## config.mk

```make
export PLATFORM = asap7
export DESIGN_NAME = traffic_phase_arbiter
export DESIGN_NICKNAME = d
export VERILOG_FILES = /design/src/rtl/traffic_phase_arbiter.sv
export SDC_FILE = /design/constraint.sdc
export NUM_CORES = 1
export LEC_CHECK = 0
export BUFFER_PORTS_ARGS = -buffer_cell BUFx2_ASAP7_75t_R
export CAP_MARGIN = 20
export CORE_MARGIN = 2
export CORE_UTILIZATION = 45
export CORNER = BC
export CTS_CLUSTER_DIAMETER = 5
export DETAILED_ROUTE_END_ITERATION = 8
export GPL_TIMING_DRIVEN = 0
export MAX_ROUTING_LAYER = M5
export PLACE_DENSITY = 0.66
export SYNTH_ARGS = -nofsm -noshare
export SYNTH_HDL_FRONTEND = slang
export SYNTH_SLANG_ARGS = --single-unit
```

## constraint.sdc

```tcl
# times in ps, capacitances in fF
create_clock -name clk -period 388 [get_ports clk]
set_input_delay 19.4 -clock clk [delete_from_list [all_inputs] [get_ports clk]]
set_output_delay 19.4 -clock clk [all_outputs]
set_load 2 [all_outputs]
```

## src/rtl/traffic_phase_arbiter.sv

```systemverilog
// Intersection phase scheduler: round-robin between NS traffic, EW traffic and
// the pedestrian crossing, with min/max green, yellow and all-red clearance.
module traffic_phase_arbiter #(
  parameter int GREEN_MIN = 8,
  parameter int GREEN_MAX = 20,
  parameter int YELLOW_T  = 3,
  parameter int ALLRED_T  = 2,
  parameter int WALK_T    = 6
) (
  input  logic       clk,
  input  logic       rst,
  input  logic       req_ns,
  input  logic       req_ew,
  input  logic       ped_btn,
  output logic [1:0] ns_light,
  output logic [1:0] ew_light,
  output logic       ped_walk,
  output logic [2:0] phase
);

  // Timer cap is the largest terminal count so no timed state can stall.
  localparam int T_A   = (GREEN_MAX > WALK_T) ? GREEN_MAX : WALK_T;
  localparam int T_B   = (YELLOW_T > ALLRED_T) ? YELLOW_T : ALLRED_T;
  localparam int T_MAX = (T_A > T_B) ? T_A : T_B;
  localparam int TW    = $clog2(T_MAX + 1);

  localparam logic [1:0] LIGHT_RED    = 2'b00;
  localparam logic [1:0] LIGHT_GREEN  = 2'b01;
  localparam logic [1:0] LIGHT_YELLOW = 2'b10;

  typedef enum logic [2:0] {
    ALL_RED   = 3'd0,
    NS_GREEN  = 3'd1,
    NS_YELLOW = 3'd2,
    EW_GREEN  = 3'd3,
    EW_YELLOW = 3'd4,
    PED_WALK  = 3'd5
  } state_t;

  typedef enum logic [1:0] {
    LAST_NS  = 2'd0,
    LAST_EW  = 2'd1,
    LAST_PED = 2'd2
  } last_t;

  state_t        state, state_nxt;
  last_t         last, last_nxt, pick;
  logic [TW-1:0] timer;
  logic          pend_ns, pend_ew, pend_ped;
  logic          serving_ns, serving_ew, serving_ped;
  logic          enter_ns, enter_ew, enter_ped;

  assign serving_ns  = (state == NS_GREEN) || (state == NS_YELLOW);
  assign serving_ew  = (state == EW_GREEN) || (state == EW_YELLOW);
  assign serving_ped = (state == PED_WALK);
  assign enter_ns    = (state_nxt == NS_GREEN) && (state != NS_GREEN);
  assign enter_ew    = (state_nxt == EW_GREEN) && (state != EW_GREEN);
  assign enter_ped   = (state_nxt == PED_WALK) && (state != PED_WALK);

  always_comb begin
    state_nxt = state;
    last_nxt  = last;
    pick      = LAST_NS;
    case (state)
      ALL_RED: begin
        if (timer == TW'(ALLRED_T - 1)) begin
          // Search starts one past the last served phase; empty search rests in NS.
          case (last)
            LAST_NS:  pick = pend_ew  ? LAST_EW  : pend_ped ? LAST_PED : LAST_NS;
            LAST_EW:  pick = pend_ped ? LAST_PED : pend_ns  ? LAST_NS  : pend_ew ? LAST_EW : LAST_NS;
            default:  pick = pend_ns  ? LAST_NS  : pend_ew  ? LAST_EW  : pend_ped ? LAST_PED : LAST_NS;
          endcase
          last_nxt = pick;
          case (pick)
            LAST_EW:  state_nxt = EW_GREEN;
            LAST_PED: state_nxt = PED_WALK;
            default:  state_nxt = NS_GREEN;
          endcase
        end
      end
      NS_GREEN: begin
        if ((timer >= TW'(GREEN_MIN - 1)) && (pend_ew || pend_ped) &&
            (!req_ns || (timer == TW'(GREEN_MAX - 1))))
          state_nxt = NS_YELLOW;
      end
      NS_YELLOW: if (timer == TW'(YELLOW_T - 1)) state_nxt = ALL_RED;
      EW_GREEN: begin
        if ((timer >= TW'(GREEN_MIN - 1)) && (pend_ns || pend_ped) &&
            (!req_ew || (timer == TW'(GREEN_MAX - 1))))
          state_nxt = EW_YELLOW;
      end
      EW_YELLOW: if (timer == TW'(YELLOW_T - 1)) state_nxt = ALL_RED;
      PED_WALK:  if (timer == TW'(WALK_T - 1)) state_nxt = ALL_RED;
      default:   state_nxt = ALL_RED;
    endcase
  end

  always_ff @(posedge clk or posedge rst) begin
    if (rst) begin
      state    <= ALL_RED;
      last     <= LAST_PED;
      timer    <= '0;
      pend_ns  <= 1'b0;
      pend_ew  <= 1'b0;
      pend_ped <= 1'b0;
    end else begin
      state <= state_nxt;
      last  <= last_nxt;
      if (state_nxt != state)
        timer <= '0;
      else if (timer != TW'(T_MAX))
        timer <= timer + 1'b1;
      // Entry clear overrides a same-cycle request.
      pend_ns  <= (pend_ns  | (req_ns  & ~serving_ns))  & ~enter_ns;
      pend_ew  <= (pend_ew  | (req_ew  & ~serving_ew))  & ~enter_ew;
      pend_ped <= (pend_ped | (ped_btn & ~serving_ped)) & ~enter_ped;
    end
  end

  always_comb begin
    ns_light = LIGHT_RED;
    ew_light = LIGHT_RED;
    ped_walk = 1'b0;
    case (state)
      NS_GREEN:  ns_light = LIGHT_GREEN;
      NS_YELLOW: ns_light = LIGHT_YELLOW;
      EW_GREEN:  ew_light = LIGHT_GREEN;
      EW_YELLOW: ew_light = LIGHT_YELLOW;
      PED_WALK:  ped_walk = 1'b1;
      default: ;
    endcase
  end

  assign phase = state;

endmodule

```

## asap7_excerpts/config.mk

```make
# From asap7/config.mk (excerpt)
# The design's config.mk overrides what is set with ?=.
export DONT_USE_CELLS          = *x1p*_ASAP7* *xp*_ASAP7*
export DONT_USE_CELLS          += SDF* ICG*
export IO_PLACER_H             ?= M4
export IO_PLACER_V             ?= M5
export PLACE_DENSITY ?= 0.60
export MIN_ROUTING_LAYER       ?= M2
export MIN_CLK_ROUTING_LAYER   ?= M4
export MAX_ROUTING_LAYER       ?= M7
```

## asap7_excerpts/tech.lef

```lef
# From asap7/lef/asap7_tech_1x_201209.lef (excerpt)
LAYER M1
  TYPE ROUTING ;
  DIRECTION VERTICAL ;
  PITCH 0.036 ;
  WIDTH 0.018 ;
END M1
LAYER M2
  TYPE ROUTING ;
  DIRECTION HORIZONTAL ;
  WIDTH 0.018 ;
  PITCH 0.045 0.036 ;
END M2
LAYER M3
  TYPE ROUTING ;
  DIRECTION VERTICAL ;
  PITCH 0.036 ;
  WIDTH 0.018 ;
END M3
LAYER M4
  TYPE ROUTING ;
  DIRECTION HORIZONTAL ;
  PITCH 0.048 ;
  WIDTH 0.024 ;
END M4
LAYER M5
  TYPE ROUTING ;
  DIRECTION VERTICAL ;
  PITCH 0.048 ;
  WIDTH 0.024 ;
END M5
LAYER M6
  TYPE ROUTING ;
  DIRECTION HORIZONTAL ;
  PITCH 0.064 ;
  WIDTH 0.032 ;
END M6
LAYER M7
  TYPE ROUTING ;
  DIRECTION VERTICAL ;
  PITCH 0.064 ;
  WIDTH 0.032 ;
  TYPE ROUTING ;
  DIRECTION VERTICAL ;
END M7
# From asap7/lef/asap7sc7p5t_28_R_1x_220121a.lef (excerpt)
SITE asap7sc7p5t
  CLASS CORE ;
  SIZE 0.054 BY 0.270 ;
END asap7sc7p5t
```

## asap7_excerpts/setRC.tcl

```tcl
# From asap7/setRC.tcl (excerpt)
# kohm/um and fF/um, for estimates until the routed wires are extracted.
set_layer_rc -layer M2 -resistance 4.62311E-02 -capacitance 1.84542E-01
set_layer_rc -layer M3 -resistance 3.63251E-02 -capacitance 1.53955E-01
set_layer_rc -layer M4 -resistance 2.03083E-02 -capacitance 1.89434E-01
set_layer_rc -layer M5 -resistance 1.93005E-02 -capacitance 1.71593E-01
set_layer_rc -layer M6 -resistance 1.18619E-02 -capacitance 1.76146E-01
set_layer_rc -layer M7 -resistance 1.25311E-02 -capacitance 1.47030E-01
set_wire_rc -signal -resistance 3.23151E-02 -capacitance 1.73323E-01
set_wire_rc -clock -resistance 5.13971E-02 -capacitance 1.44549E-01
```

## asap7_excerpts/cells.lib

```liberty
/* Parts of the Liberty data used for synthesis and timing (excerpt, values as in the source). It
   holds, for a selection of cell families, the type with the most total area after synthesis of run
   1. Some cells of the worst setup path after synthesis of run 1 are included. Some of that path's
   arcs have their delay table, with only the index points near the path's slews and loads. Where
   several tables fit an arc's edges, the slowest sets its delay; tables that set no delay on this
   path are left out. The other tables are samples, cut to their first index points. Units and
   nominal conditions, the same in each file, are given once. Other cells, attributes and tables are
   omitted. */
/* asap7/lib/NLDM/asap7sc7p5t_AO_RVT_FF_nldm_211120.lib.gz */
library (asap7sc7p5t_AO_RVT_FF_nldm_211120) {
  delay_model : table_lookup;
  capacitive_load_unit (1,ff);
  leakage_power_unit : "1pW";
  time_unit : "1ps";
  voltage_unit : "1V";
  input_threshold_pct_fall : 50;
  input_threshold_pct_rise : 50;
  nom_temperature : 0;
  nom_voltage : 0.77;
  output_threshold_pct_fall : 50;
  output_threshold_pct_rise : 50;
  slew_lower_threshold_pct_fall : 10;
  slew_lower_threshold_pct_rise : 10;
  slew_upper_threshold_pct_fall : 90;
  slew_upper_threshold_pct_rise : 90;
  operating_conditions (PVT_0P77V_0C) {
    process : 1;
    temperature : 0;
    voltage : 0.77;
  }
  lu_table_template (delay_template_7x7_x1) {
    variable_1 : input_net_transition;
    variable_2 : total_output_net_capacitance;
  }
  cell (AO21x1_ASAP7_75t_R) {
    area : 0.08748;
    leakage_power () {
      value : 82.0151;
    }
    pin (Y) {
      direction : output;
      function : "(A1 * A2) + (B)";
    }
    pin (A1) {
      direction : input;
      capacitance : 0.620008;
      rise_capacitance : 0.620008;
      fall_capacitance : 0.611597;
    }
    pin (A2) {
      direction : input;
      capacitance : 0.634173;
      rise_capacitance : 0.634173;
      fall_capacitance : 0.634001;
    }
    pin (B) {
      direction : input;
      capacitance : 0.634463;
      rise_capacitance : 0.626818;
      fall_capacitance : 0.634463;
    }
  }
  cell (AOI211x1_ASAP7_75t_R) {
    area : 0.17496;
    pin (Y) {
      direction : output;
      function : "(!A1 * !B * !C) + (!A2 * !B * !C)";
      timing () {
        related_pin : "A2";
        timing_sense : negative_unate;
        timing_type : combinational;
        cell_rise (delay_template_7x7_x1) {
          index_1 ("5, 10, 20");
          index_2 ("2.88, 5.76, 11.52");
          values ( \
            "17.7861, 28.6861, 50.4146", \
            "18.8018, 29.7402, 51.4834", \
            "20.5633, 31.5111, 53.3311" \
          );
        }
      }
    }
    pin (A1) {
      direction : input;
      capacitance : 0.91577;
      rise_capacitance : 0.9071;
      fall_capacitance : 0.91577;
    }
    pin (A2) {
      direction : input;
      capacitance : 0.997;
      rise_capacitance : 0.981187;
      fall_capacitance : 0.997;
    }
    pin (B) {
      direction : input;
      capacitance : 0.975073;
      rise_capacitance : 0.958762;
      fall_capacitance : 0.975073;
    }
    pin (C) {
      direction : input;
      capacitance : 1.05968;
      rise_capacitance : 1.05968;
      fall_capacitance : 1.05803;
    }
  }
}
/* asap7/lib/NLDM/asap7sc7p5t_INVBUF_RVT_FF_nldm_220122.lib.gz */
library (asap7sc7p5t_INVBUF_RVT_FF_nldm_211120) {
  cell (INVx1_ASAP7_75t_R) {
    area : 0.04374;
    leakage_power () {
      value : 32.6162;
    }
    pin (Y) {
      direction : output;
      function : "!A";
    }
    pin (A) {
      direction : input;
      capacitance : 0.683716;
      rise_capacitance : 0.683678;
      fall_capacitance : 0.683716;
    }
  }
}
/* asap7/lib/NLDM/asap7sc7p5t_OA_RVT_FF_nldm_211120.lib.gz */
library (asap7sc7p5t_OA_RVT_FF_nldm_211120) {
  lu_table_template (delay_template_7x7_x1) {
    variable_1 : input_net_transition;
    variable_2 : total_output_net_capacitance;
  }
  cell (OA211x2_ASAP7_75t_R) {
    area : 0.11664;
    pin (Y) {
      direction : output;
      function : "(A1 * B * C) + (A2 * B * C)";
      timing () {
        related_pin : "B";
        timing_sense : positive_unate;
        timing_type : combinational;
        when : "(A1 * !A2 * C)";
        cell_rise (delay_template_7x7_x1) {
          index_1 ("20, 40, 80");
          index_2 ("1.44, 2.88");
          values ( \
            "23.1398, 26.0131", \
            "26.4805, 29.3783", \
            "31.1731, 34.1676" \
          );
        }
      }
    }
    pin (A1) {
      direction : input;
      capacitance : 0.541166;
      rise_capacitance : 0.536639;
      fall_capacitance : 0.541166;
    }
    pin (A2) {
      direction : input;
      capacitance : 0.570419;
      rise_capacitance : 0.570067;
      fall_capacitance : 0.570419;
    }
    pin (B) {
      direction : input;
      capacitance : 0.437017;
      rise_capacitance : 0.437017;
      fall_capacitance : 0.430291;
    }
    pin (C) {
      direction : input;
      capacitance : 0.447261;
      rise_capacitance : 0.447261;
      fall_capacitance : 0.439142;
    }
  }
}
/* asap7/lib/NLDM/asap7sc7p5t_SIMPLE_RVT_FF_nldm_211120.lib.gz */
library (asap7sc7p5t_SIMPLE_RVT_FF_nldm_250407) {
  lu_table_template (delay_template_7x7) {
    variable_1 : input_net_transition;
    variable_2 : total_output_net_capacitance;
  }
  cell (AND3x1_ASAP7_75t_R) {
    area : 0.08748;
    cell_leakage_power : 64.4823;
    leakage_power () {
      value : 64.4823;
    }
    pin (Y) {
      direction : output;
      function : "(A * B * C)";
      timing () {
        related_pin : "C";
        timing_sense : positive_unate;
        timing_type : combinational;
        cell_fall (delay_template_7x7) {
          index_1 ("10, 20");
          index_2 ("0.72, 1.44");
          values ( \
            "13.1027, 15.0537", \
            "15.9746, 17.9579" \
          );
        }
      }
    }
    pin (A) {
      direction : input;
      capacitance : 0.653322;
      rise_capacitance : 0.652422;
      fall_capacitance : 0.653322;
    }
    pin (B) {
      direction : input;
      capacitance : 0.612447;
      rise_capacitance : 0.612447;
      fall_capacitance : 0.601276;
    }
    pin (C) {
      direction : input;
      capacitance : 0.645417;
      rise_capacitance : 0.645417;
      fall_capacitance : 0.633478;
    }
  }
  cell (NAND2x1_ASAP7_75t_R) {
    area : 0.08748;
    cell_leakage_power : 73.0228;
    leakage_power () {
      value : 73.0228;
    }
    pin (Y) {
      direction : output;
      function : "(!A) + (!B)";
    }
    pin (A) {
      direction : input;
      capacitance : 1.07898;
      rise_capacitance : 1.07898;
      fall_capacitance : 1.04531;
    }
    pin (B) {
      direction : input;
      capacitance : 1.08055;
      rise_capacitance : 1.07894;
      fall_capacitance : 1.08055;
    }
  }
  cell (OR3x1_ASAP7_75t_R) {
    area : 0.08748;
    pin (Y) {
      direction : output;
      function : "(A) + (B) + (C)";
      timing () {
        related_pin : "A";
        timing_sense : positive_unate;
        timing_type : combinational;
        cell_fall (delay_template_7x7) {
          index_1 ("20, 40");
          index_2 ("1.44, 2.88, 5.76");
          values ( \
            "24.6317, 28.8915, 36.2849", \
            "29.1725, 33.542, 41.0852" \
          );
        }
      }
    }
    pin (A) {
      direction : input;
      capacitance : 0.653695;
      rise_capacitance : 0.653695;
      fall_capacitance : 0.652467;
    }
    pin (B) {
      direction : input;
      capacitance : 0.613187;
      rise_capacitance : 0.60146;
      fall_capacitance : 0.613187;
    }
    pin (C) {
      direction : input;
      capacitance : 0.646268;
      rise_capacitance : 0.633163;
      fall_capacitance : 0.646268;
    }
  }
}
/* asap7/lib/NLDM/asap7sc7p5t_SEQ_RVT_FF_nldm_220123.lib */
library (asap7sc7p5t_SEQ_RVT_FF_nldm_220123) {
  lu_table_template (delay_template_7x7) {
    variable_1 : input_net_transition;
    variable_2 : total_output_net_capacitance;
  }
  power_lut_template (passive_power_template_7x1) {
    variable_1 : input_transition_time;
  }
  cell (DFFASRHQNx1_ASAP7_75t_R) {
    area : 0.37908;
    leakage_power () {
      value : 190.671;
    }
    pin (QN) {
      direction : output;
      function : "IQN";
      timing () {
        related_pin : "CLK";
        timing_sense : non_unate;
        timing_type : rising_edge;
        cell_fall (delay_template_7x7) {
          index_1 ("5, 10, 20");
          index_2 ("2.88, 5.76");
          values ( \
            "46.7566, 56.3899", \
            "48.2945, 57.9249", \
            "51.0991, 60.73" \
          );
        }
      }
    }
    pin (CLK) {
      direction : input;
      capacitance : 0.503152;
      rise_capacitance : 0.503152;
      fall_capacitance : 0.502958;
      internal_power () {
        when : "(!D * !RESETN * !SETN * !QN)";
        rise_power (passive_power_template_7x1) {
          index_1 ("5, 10");
          values ( \
            "0.3345, 0.32966" \
          );
        }
      }
    }
    pin (D) {
      direction : input;
      capacitance : 0.623429;
      rise_capacitance : 0.623429;
      fall_capacitance : 0.620511;
    }
    pin (RESETN) {
      direction : input;
      capacitance : 0.802909;
      rise_capacitance : 0.802909;
      fall_capacitance : 0.800303;
    }
    pin (SETN) {
      direction : input;
      capacitance : 1.16446;
      rise_capacitance : 1.16211;
      fall_capacitance : 1.16446;
    }
    ff (IQN,IQNN) {
      clear : "!SETN";
      clocked_on : "CLK";
      next_state : "!D";
      preset : "!RESETN";
    }
  }
}
```

# ---- Cells and area after synthesis of run 1, for the excerpt's cell types
# cell n total_area_um2
set synth_cell_usage {}
lappend synth_cell_usage {DFFASRHQNx1 13 4.928}
lappend synth_cell_usage {INVx1 16 0.700}
lappend synth_cell_usage {NAND2x1 8 0.700}
lappend synth_cell_usage {AO21x1 7 0.612}
lappend synth_cell_usage {AND3x1 6 0.525}
lappend synth_cell_usage {OA211x2 4 0.467}
lappend synth_cell_usage {AOI211x1 2 0.350}
lappend synth_cell_usage {OR3x1 4 0.350}
lappend synth_cell_usage {{types not in the excerpt (26)} 38 4.243}
lappend synth_cell_usage {{all cells} 98 12.874}

# ---- Slew, load and delay along the worst setup path after synthesis of run 1
# Ideal clock, no wire load.
dict set report synth_path_start {
  path_type {register to register}
  launch_clock_arrival_ps 0.0
}
# cell arc edge_in_out in_slew_ps fanout load_fF arc_delay_ps
set synth_path_arcs {}
lappend synth_path_arcs {DFFASRHQNx1 {CLK -> QN} {rise -> fall} 0.0 8 5.19 53.0}
lappend synth_path_arcs {OR3x1 {A -> Y} {fall -> fall} 37.8 4 2.94 33.2}
lappend synth_path_arcs {AND3x1 {C -> Y} {fall -> fall} 19.9 2 1.07 16.9}
lappend synth_path_arcs {AO221x2 {C -> Y} {fall -> fall} 8.4 3 2.03 27.6}
lappend synth_path_arcs {AOI211x1 {A2 -> Y} {fall -> rise} 12.0 4 3.53 21.6}
lappend synth_path_arcs {OA211x2 {B -> Y} {rise -> rise} 37.7 1 0.57 24.3}
lappend synth_path_arcs {OA211x2 {A2 -> Y} {rise -> rise} 8.1 5 3.00 22.7}
lappend synth_path_arcs {AND3x2 {C -> Y} {rise -> rise} 14.9 1 0.62 20.5}
dict set report synth_path_end {
  t_arrival_ps 219.9
  t_required_ps 373.2
  slack_ps 153.4
}

==> results of run 1 <==
## cells in the mapped netlist (all sizes together) (2+ instances only)
master	number
INV	17
DFFASRHQN	13
NAND2	8
AND3	7
AO21	7
BUF	5
OA211	4
OR3	4
AND2	3
NOR2	3
OA21	3
OR2	3
AND4	2
AND5	2
AO221	2
AOI211	2
OR4	2
OR5	2
XOR2	2
## final timing paths
kind / from / end / slack, ps / cells past startpoint
min in group clk: req_ew / pend_ew / 9 / 4
worst min register to register: pend_ew / pend_ew / 47 / 1
max in group asynchronous: rst / last[1] / 348 / 2
worst max-delay path: timer[0] / timer[3] / 136 / 7
worst max register to register: timer[0] / timer[3] / 136 / 7
worst min-delay path: rst / last[0] / 3 / 2
## critical path, cell delays in order, from the launching register on
cell and delay (ps):
DFFASRHQNx1 61, OR3x1 36, AND3x1 18, AO221x2 29, AOI211x1 23, OA211x2 25, OA211x2 24, AND3x2 21
## registers in the layout, summed over array words and instances, names as in the netlist
signal and count:
pend_ns 1, last 2, phase 3, pend_ew 1, pend_ped 1, timer 5
## routing by layer
metal	track usage	up-vias
M1	-	381
M2	0.0751	536
M3	0.0738	39
M4	0.0102	14
M5	0.0178	0
M6	-	0
M7	-	-
## area by class of cell
cell class | count | area [um^2]
fillers | 155 | 11.5
inverters | 17 | 0.758
flip-flops and latches | 13 | 4.93
repair buffers | 12 | 0.875
well taps | 38 | 1.11
clock buffers | 4 | 0.292
multi-input cells | 62 | 6.65
plain buffers | 5 | 0.496
tie cells | 13 | 0.569
## report_power, final
part	internal, W	switching [W]	leakage [nW]
Clock	0.0000137	0.0000175	0.174
Combinational	0.0000815	0.0000782	6.32
Sequential	0.0000666	0.0000220	1.45
## per-stage QoR
step                instances  area, um^2
finish                    164        15.7
global route              164        15.7
CTS                       164        15.7
detailed placement        160        15.4
global placement          160        15.4
floorplan                 110        13.4
## cell families (layout without fill, tap and decap cells)
logic type,Yosys count,in the layout,share of synthesized area
flops,13,13,0.383
buf+inv,22,38,0.0974
compound gates,23,23,0.216
other cells,1,13,0.00340
simple gates,37,37,0.275
xor+xnor,2,2,0.0249
==> flow_summary.yaml, run 1 <==
place:
  portBuffers: 12
  post-place-ws_ps: 140
  dpl.hpwl_um: 203
  gp_congestion: 0.529
clock_network:
  cts.sinks: 13
  htree_num_levels: 1
  cts_root_buffer: "BUFx2"
  cts-resized-gates: 0
  clock_latency_ps: 31
  clock_path_buffers: 2
  clk_pin_slew_ps: 19
  numCtsBuffers: 3
  ctsHoldBuffers: 0
  cts_setup_buffers: 0
  cts_tree: "done"
detailed_routing:
  avgRoutedWirePerCell_um: 1.53
  wirelength_um: 251
  dr_total_vias: 970
  antenna_left: 0
  vias_per_cell: 5.91
  drc: 0
  highest_layer: "M5"
  wl_m3_um: 130
  drt_iter0_markers: 20
  drtPass1Iterations: 2
  dr_wl_m4_um: 13
  wl_m2_um: 93
synth:
  synth_top_area_frac: 0.383
  synth_area_um2: 12.9
  ys.warnings.count: 1
  synth-seq-area-share: 0.383
  async_flop_share: 1.00
  synthTopCellsByArea: "DFFASRHQNx1, INVx1, NAND2x1"
  postSynthCellCount: 98
  syn_area_per_cell_um2: 0.131
  ys_seq_elements: 13
  synth_top_area_cell: "DFFASRHQNx1"
  synth_flop_cell: "DFFASRHQNx1"
  synthDistinctLibCells: 34
setup_path:
  cp_max_fo: 8
  crit_arrival_ps: 271
  cp-end-kind: "flop"
  path_class: "flop to flop"
  worst_ep_required_time_ps: 407
  cp-start-kind: "flop"
cells_and_area:
  syn_to_final_growth_pct: 21.7
  drive_gt1_frac: 0.325
  num-nets-final: 132
  final_cell_mix: "BUFx2, INVx1, DFFASRHQNx1, TIEHIx1, NAND2x1"
  fin_util: 0.577
  diodes: 0
  final_common_cell: "BUFx2"
grt:
  grt_pass1_wl_um: 416
  overflow: 0
  track_usage: 0.0475
  grt_max_degree: 14
  grt_pass1_vias: 894
sta:
  whs_ps: 3.03
  hold_viol: 0
  rsz0062_at_grt: "no"
  fin_setup_tns_ps: 0
  finalWorstSetupSlack_ps: 136
  fin_crit_ps: 252
  fin_skew_ps: 1.96
  min_period_over_period: 0.649
  drv_slew: 0
  tightest_slew_ps: 82.2
  maxSlewHeadroom: 0.743
  setup_viol: 0
  max_freq_mhz: 3970
pwr:
  p_leak_nw: 7.94
  power_w: 0.000280
  max-vdd-ir-drop_mv: 7.11
  power_density_nw_per_um2: 17800
floorplan:
  die_x_um: 9.35
  coreArea_um2: 27.1
  io_pins: 13
  die_h_um: 9.35
  initial_utilization: 0.474
  dieArea_um2: 87.4
  std_cell_rows: 19
min_path:
  hp-class: "input pin to async pin"
run_status:
  outcome: "completed"
run:
  maxCapViolations: 0
(Power assumes the default switching activity.)
==> inputs of run 2 (changes only) <==
==> constraint.sdc (replaced) <==
# times in ps, capacitances in fF
create_clock -name clk -period 250 [get_ports clk]
set_input_delay 12.5 -clock clk [delete_from_list [all_inputs] [get_ports clk]]
set_output_delay 12.5 -clock clk [all_outputs]
set_load 2 [all_outputs]
==> run 2 against run 1 <==
  * Critical path type unchanged
  * Clock power rose by 55%
  * Fmax rose by 1.9%
  * Largest power group unchanged
  * Critical path depth did not move
  * Routed wire length rose by 3.2%
==> flow_summary.yaml, run 2 (synthesis results as in run 1) <==
detailed_routing:
  drtPass1Iterations: 2
  drt_iter0_markers: 8
  avgRoutedWirePerCell_um: 1.49
  drc: 0
  antenna_left: 0
  dr_total_vias: 1010
  wirelength_um: 259
  vias_per_cell: 5.80
grt:
  track_usage: 0.0480
  grt_pass1_wl_um: 422
  grt_max_degree: 14
  grt_pass1_vias: 915
  overflow: 0
setup_path:
  path_class: "flop to flop"
  worst_ep_required_time_ps: 269
  crit_arrival_ps: 266
  cp-end-kind: "flop"
  cp_max_fo: 6
  cp-start-kind: "flop"
sta:
  maxSlewHeadroom: 0.742
  tightest_slew_ps: 82.6
  min_period_over_period: 0.989
  max_freq_mhz: 4040
  whs_ps: 1.85
  hold_viol: 0
  drv_slew: 0
  fin_crit_ps: 247
  fin_skew_ps: 1.89
  setup_viol: 0
  fin_setup_tns_ps: 0
cells_and_area:
  fin_area_um2: 16.5
  drive_gt1_frac: 0.375
  diodes: 0
  fin_cells: 174
  regMostFlops: "timer"
  final_cell_mix: "BUFx2, INVx1, DFFASRHQNx1, TIEHIx1, BUFx3"
  largest_register_ffs: 5
  final_common_cell: "BUFx2"
  num-nets-final: 142
  syn_to_final_growth_pct: 28.4
run_status:
  outcome: "completed"
pwr:
  power_w: 0.000454
  p_leak_nw: 9.08
  power_density_nw_per_um2: 27500
  max-vdd-ir-drop_mv: 11.7
run:
  maxCapViolations: 0
clock_network:
  htree_num_levels: 1
  numCtsBuffers: 3
  clock_latency_ps: 31
  cts_tree: "done"
  cts_root_buffer: "BUFx2"
  clk_pin_slew_ps: 19
  clock_path_buffers: 2
  cts.sinks: 13
floorplan:
  io_pins: 13
  die_x_um: 9.35
  dieArea_um2: 87.4
  std_cell_rows: 19
  coreArea_um2: 27.1
  die_h_um: 9.35
  initial_utilization: 0.474
place:
  dpl.hpwl_um: 203
  placed_cells: 160
  placed_area_um2: 15.4
  portBuffers: 12
  gp_congestion: 0.529
min_path:
  hp-class: "input pin to flop"
## run 2: cell count changes in the layout (fill, tap and decap cells not counted), sizes merged
cell / change
BUF: +10
## run 2: final cells by class
type / instances / area (um^2)
tap: 38 / 1.11
inverter: 17 / 0.758
buffer: 5 / 0.496
sequential: 13 / 4.93
timing repair buffer: 22 / 1.74
clock buffer: 4 / 0.292
fill: 159 / 10.6
multi-input combinational: 62 / 6.65
tie: 13 / 0.569
## run 2: report_power, final
group	internal, W	leakage, nW	switching, W	total [W]
registers	0.000103	1.45	0.0000309	0.000134
logic	0.000142	7.46	0.000129	0.000272
clock network	0.0000213	0.174	0.0000273	0.0000486
total	0.000267	9.08	0.000187	0.000454
## run 2: path summary, 6_finish.rpt
check                          from       end  slack [ps]  depth (start not counted)
max reg2reg                timer[0]  timer[3]           3                          7
max in group asynchronous       rst   last[1]         204                          3
max                        timer[0]  timer[3]           3                          7
min in group asynchronous       rst   last[0]           8                          3
min reg2reg                 pend_ew   pend_ew          47                          1
min                          req_ew   pend_ew           2                          4
## run 2: stage by stage
stage               setup WS, ps   util
floorplan                   15.4      -
global placement            2.64  0.567
detailed placement          1.90  0.567
CTS                        0.400  0.586
global route               -1.88  0.609
finish                      2.76  0.609
## run 2: worst max-delay path: stages, from the launching register on
cell and delay [ps]:
DFFASRHQNx1 57, BUFx3 21, OR5x1 33, AO221x2 29
AOI211x1 23, OA211x2 25, OA211x2 24, AND3x2 21
## run 2: routing by layer
layer | share of wire | up-vias | track usage | wire length (um)
M3 | 0.52 | 43 | 0.0759 | 134
M2 | 0.37 | 552 | 0.0743 | 97
M6 | 0 | 0 | - | 0
M4 | 0.050 | 14 | 0.0106 | 13
M1 | - | 401 | - | -
M5 | 0.050 | 0 | 0.0178 | 13
M7 | 0 | - | - | 0
## run 2: repair_timing
item	CTS	global route
endpoints found under the setup margin	1	5
gates resized for setup	0	0
setup buffers	2	7
hold buffers	1	0
endpoints found under the hold margin	12	0
pin swaps	0	1
==> inputs of run 3 (changes only) <==
--- a/config.mk
+++ b/config.mk
@@ -10,6 +10,7 @@
 export CORE_MARGIN = 2
 export CORE_UTILIZATION = 45
 export CORNER = BC
+export CTS_BUF_LIST = BUFx8_ASAP7_75t_R
 export CTS_CLUSTER_DIAMETER = 5
 export DETAILED_ROUTE_END_ITERATION = 8
 export GPL_TIMING_DRIVEN = 0
==> run 3 against run 2 <==
  * Routed wire length grew 0.77%
  * First-iteration DRC count grew to 2.8 times the previous value
  * Global-route usage shrank 0.093 points
  * Combinational power is essentially flat
  * Total power grew 9.2%
  * Clock skew shrank 0.90 ps
==> flow_summary.yaml, run 3 (synthesis results as in run 1) <==
sta:
  max_freq_mhz: 4080
  setup_viol: 0
  maxSlewHeadroom: 0.742
  min_period_over_period: 0.980
  fin_setup_tns_ps: 0
  hold_viol: 0
  fin_crit_ps: 245
  tightest_slew_ps: 82.5
  finalWorstSetupSlack_ps: 4.91
  fin_skew_ps: 0.994
  drv_slew: 0
detailed_routing:
  drt_iter0_markers: 22
  drc: 0
  wl_m3_um: 137
  antenna_left: 0
  avgRoutedWirePerCell_um: 1.52
  dr_total_vias: 1017
  dr_wl_m4_um: 17
  vias_per_cell: 5.91
  wirelength_um: 261
  wl_m2_um: 93
  drtPass1Iterations: 2
pwr:
  p_leak_nw: 9.00
  power_density_nw_per_um2: 29800
  max-vdd-ir-drop_mv: 14.0
setup_path:
  cp-start-kind: "flop"
  cp_max_fo: 7
  cp-end-kind: "flop"
  path_class: "flop to flop"
  worst_ep_required_time_ps: 279
  cp_slowest_cell: "DFFASRHQNx1"
  crit_arrival_ps: 274
  cp_slowest_stage_delay_ps: 57
  crit_family: "compound AO/OA/AOI/OAI gates"
  cp_common_cell: "OA211x2"
  path_buf_inv: 0
  cp_cell_sequence: "AND4x1 > AND5x1 > OA211x2 > AOI211x1 > OA211x2 > OA211x2 > AND2x2"
clock_network:
  cts-resized-gates: 0
  cts.sinks: 13
  cts_root_buffer: "BUFx8"
  htree_num_levels: 1
  cts_tree: "done"
  clock_path_buffers: 2
  clk_pin_slew_ps: 10
  numCtsBuffers: 3
  clock_latency_ps: 33
floorplan:
  dieArea_um2: 87.4
  std_cell_rows: 19
  io_pins: 13
  coreArea_um2: 27.1
  die_x_um: 9.35
  die_h_um: 9.35
  initial_utilization: 0.474
place:
  dpl.hpwl_um: 203
  post-place-ws_ps: 1.90
  gp_congestion: 0.529
  portBuffers: 12
grt:
  use_m4: 0.0106
  overflow: 0
  top_usage_layer: "M2"
  grt_max_degree: 14
  grt_pass1_vias: 897
  track_usage: 0.0471
  grtUsagem3: 0.0735
  grt_pass1_wl_um: 416
  grt_util_m2: 0.0747
cells_and_area:
  num-nets-final: 140
  syn_to_final_growth_pct: 29.2
  drive_gt1_frac: 0.358
  final_cell_mix: "INVx1, BUFx2, DFFASRHQNx1, TIEHIx1"
  final_common_cell: "INVx1"
  nFillCells: 164
  regMostFlops: "timer"
  largest_register_ffs: 5
  diodes: 0
run:
  maxCapViolations: 0
run_status:
  outcome: "completed"
min_path:
  hp-class: "input pin to flop"
[run 3: cell types whose count changed in the layout (fill, tap and decap cells not counted)]
cell   delta
BUFx2     -4
BUFx3     -2
BUFx8     +3
INVx1     +1
[run 3: path summary, 6_finish.rpt]
check,endpoint,startpoint,slack (ps),cells past startpoint
min in group asynchronous,last[0],rst,9,3
min,pend_ew,req_ew,3,4
min reg2reg,pend_ew,pend_ew,47,1
max,timer[1],timer[4],5,7
max reg2reg,timer[1],timer[4],5,7
max in group asynchronous,last[1],rst,205,3
[run 3: layer usage]
layer  up-vias  part of all wire
M7           -                 0
M6           0                 0
M5           0             0.050
M4          14             0.065
M3          46              0.52
M2         560              0.36
M1         397                 -
[run 3: area by class of cell]
cell class | count | area (um^2) | share of cell area
Clock buffer | 3 | 0.525 | 0.0316
Tap cell | 38 | 1.11 | 0.0666
Buffer | 5 | 0.496 | 0.0298
Tie cell | 13 | 0.569 | 0.0342
Inverter | 17 | 0.758 | 0.0456
Multi-Input combinational cell | 62 | 6.65 | 0.400
Timing Repair Buffer | 20 | 1.56 | 0.0938
Clock inverter | 1 | 0.0437 | 0.00263
Sequential cell | 13 | 4.93 | 0.296
[run 3: stage by stage]
step | instance area (um^2) | power, W | utilization | std cells | hold slack, ps
floorplan | 13.4 | 0.000347 | - | 110 | 15.5
global placement | 15.4 | 0.000387 | 0.567 | 160 | 32.1
detailed placement | 15.4 | 0.000389 | 0.567 | 160 | 32.3
CTS | 16.0 | 0.000473 | 0.590 | 165 | 2.32
global route | 16.6 | 0.000514 | 0.613 | 172 | 3.77
finish | 16.6 | 0.000496 | 0.613 | 172 | 3.39
[run 3: worst min-delay path, delay by kind of cell]
kind	cells	cell delay, ps
buf+inv	2	17
compound gates	1	7
simple gates	1	11
[run 3: power breakdown]
group / leakage, nW / switching, W / internal [W]
Sequential: 1.45 / 0.0000328 / 0.000104
Combinational: 7.08 / 0.000129 / 0.000147
Clock: 0.473 / 0.0000289 / 0.0000552
Total: 9.00 / 0.000190 / 0.000306
[run 3: repair_timing]
| item | 4_1_cts | 5_1_grt |
|---|---|---|
| hold endpoints to repair | 12 | 0 |
| hold buffers | 1 | 0 |
| setup buffers | 0 | 7 |
| endpoints found under the setup margin | 0 | 5 |
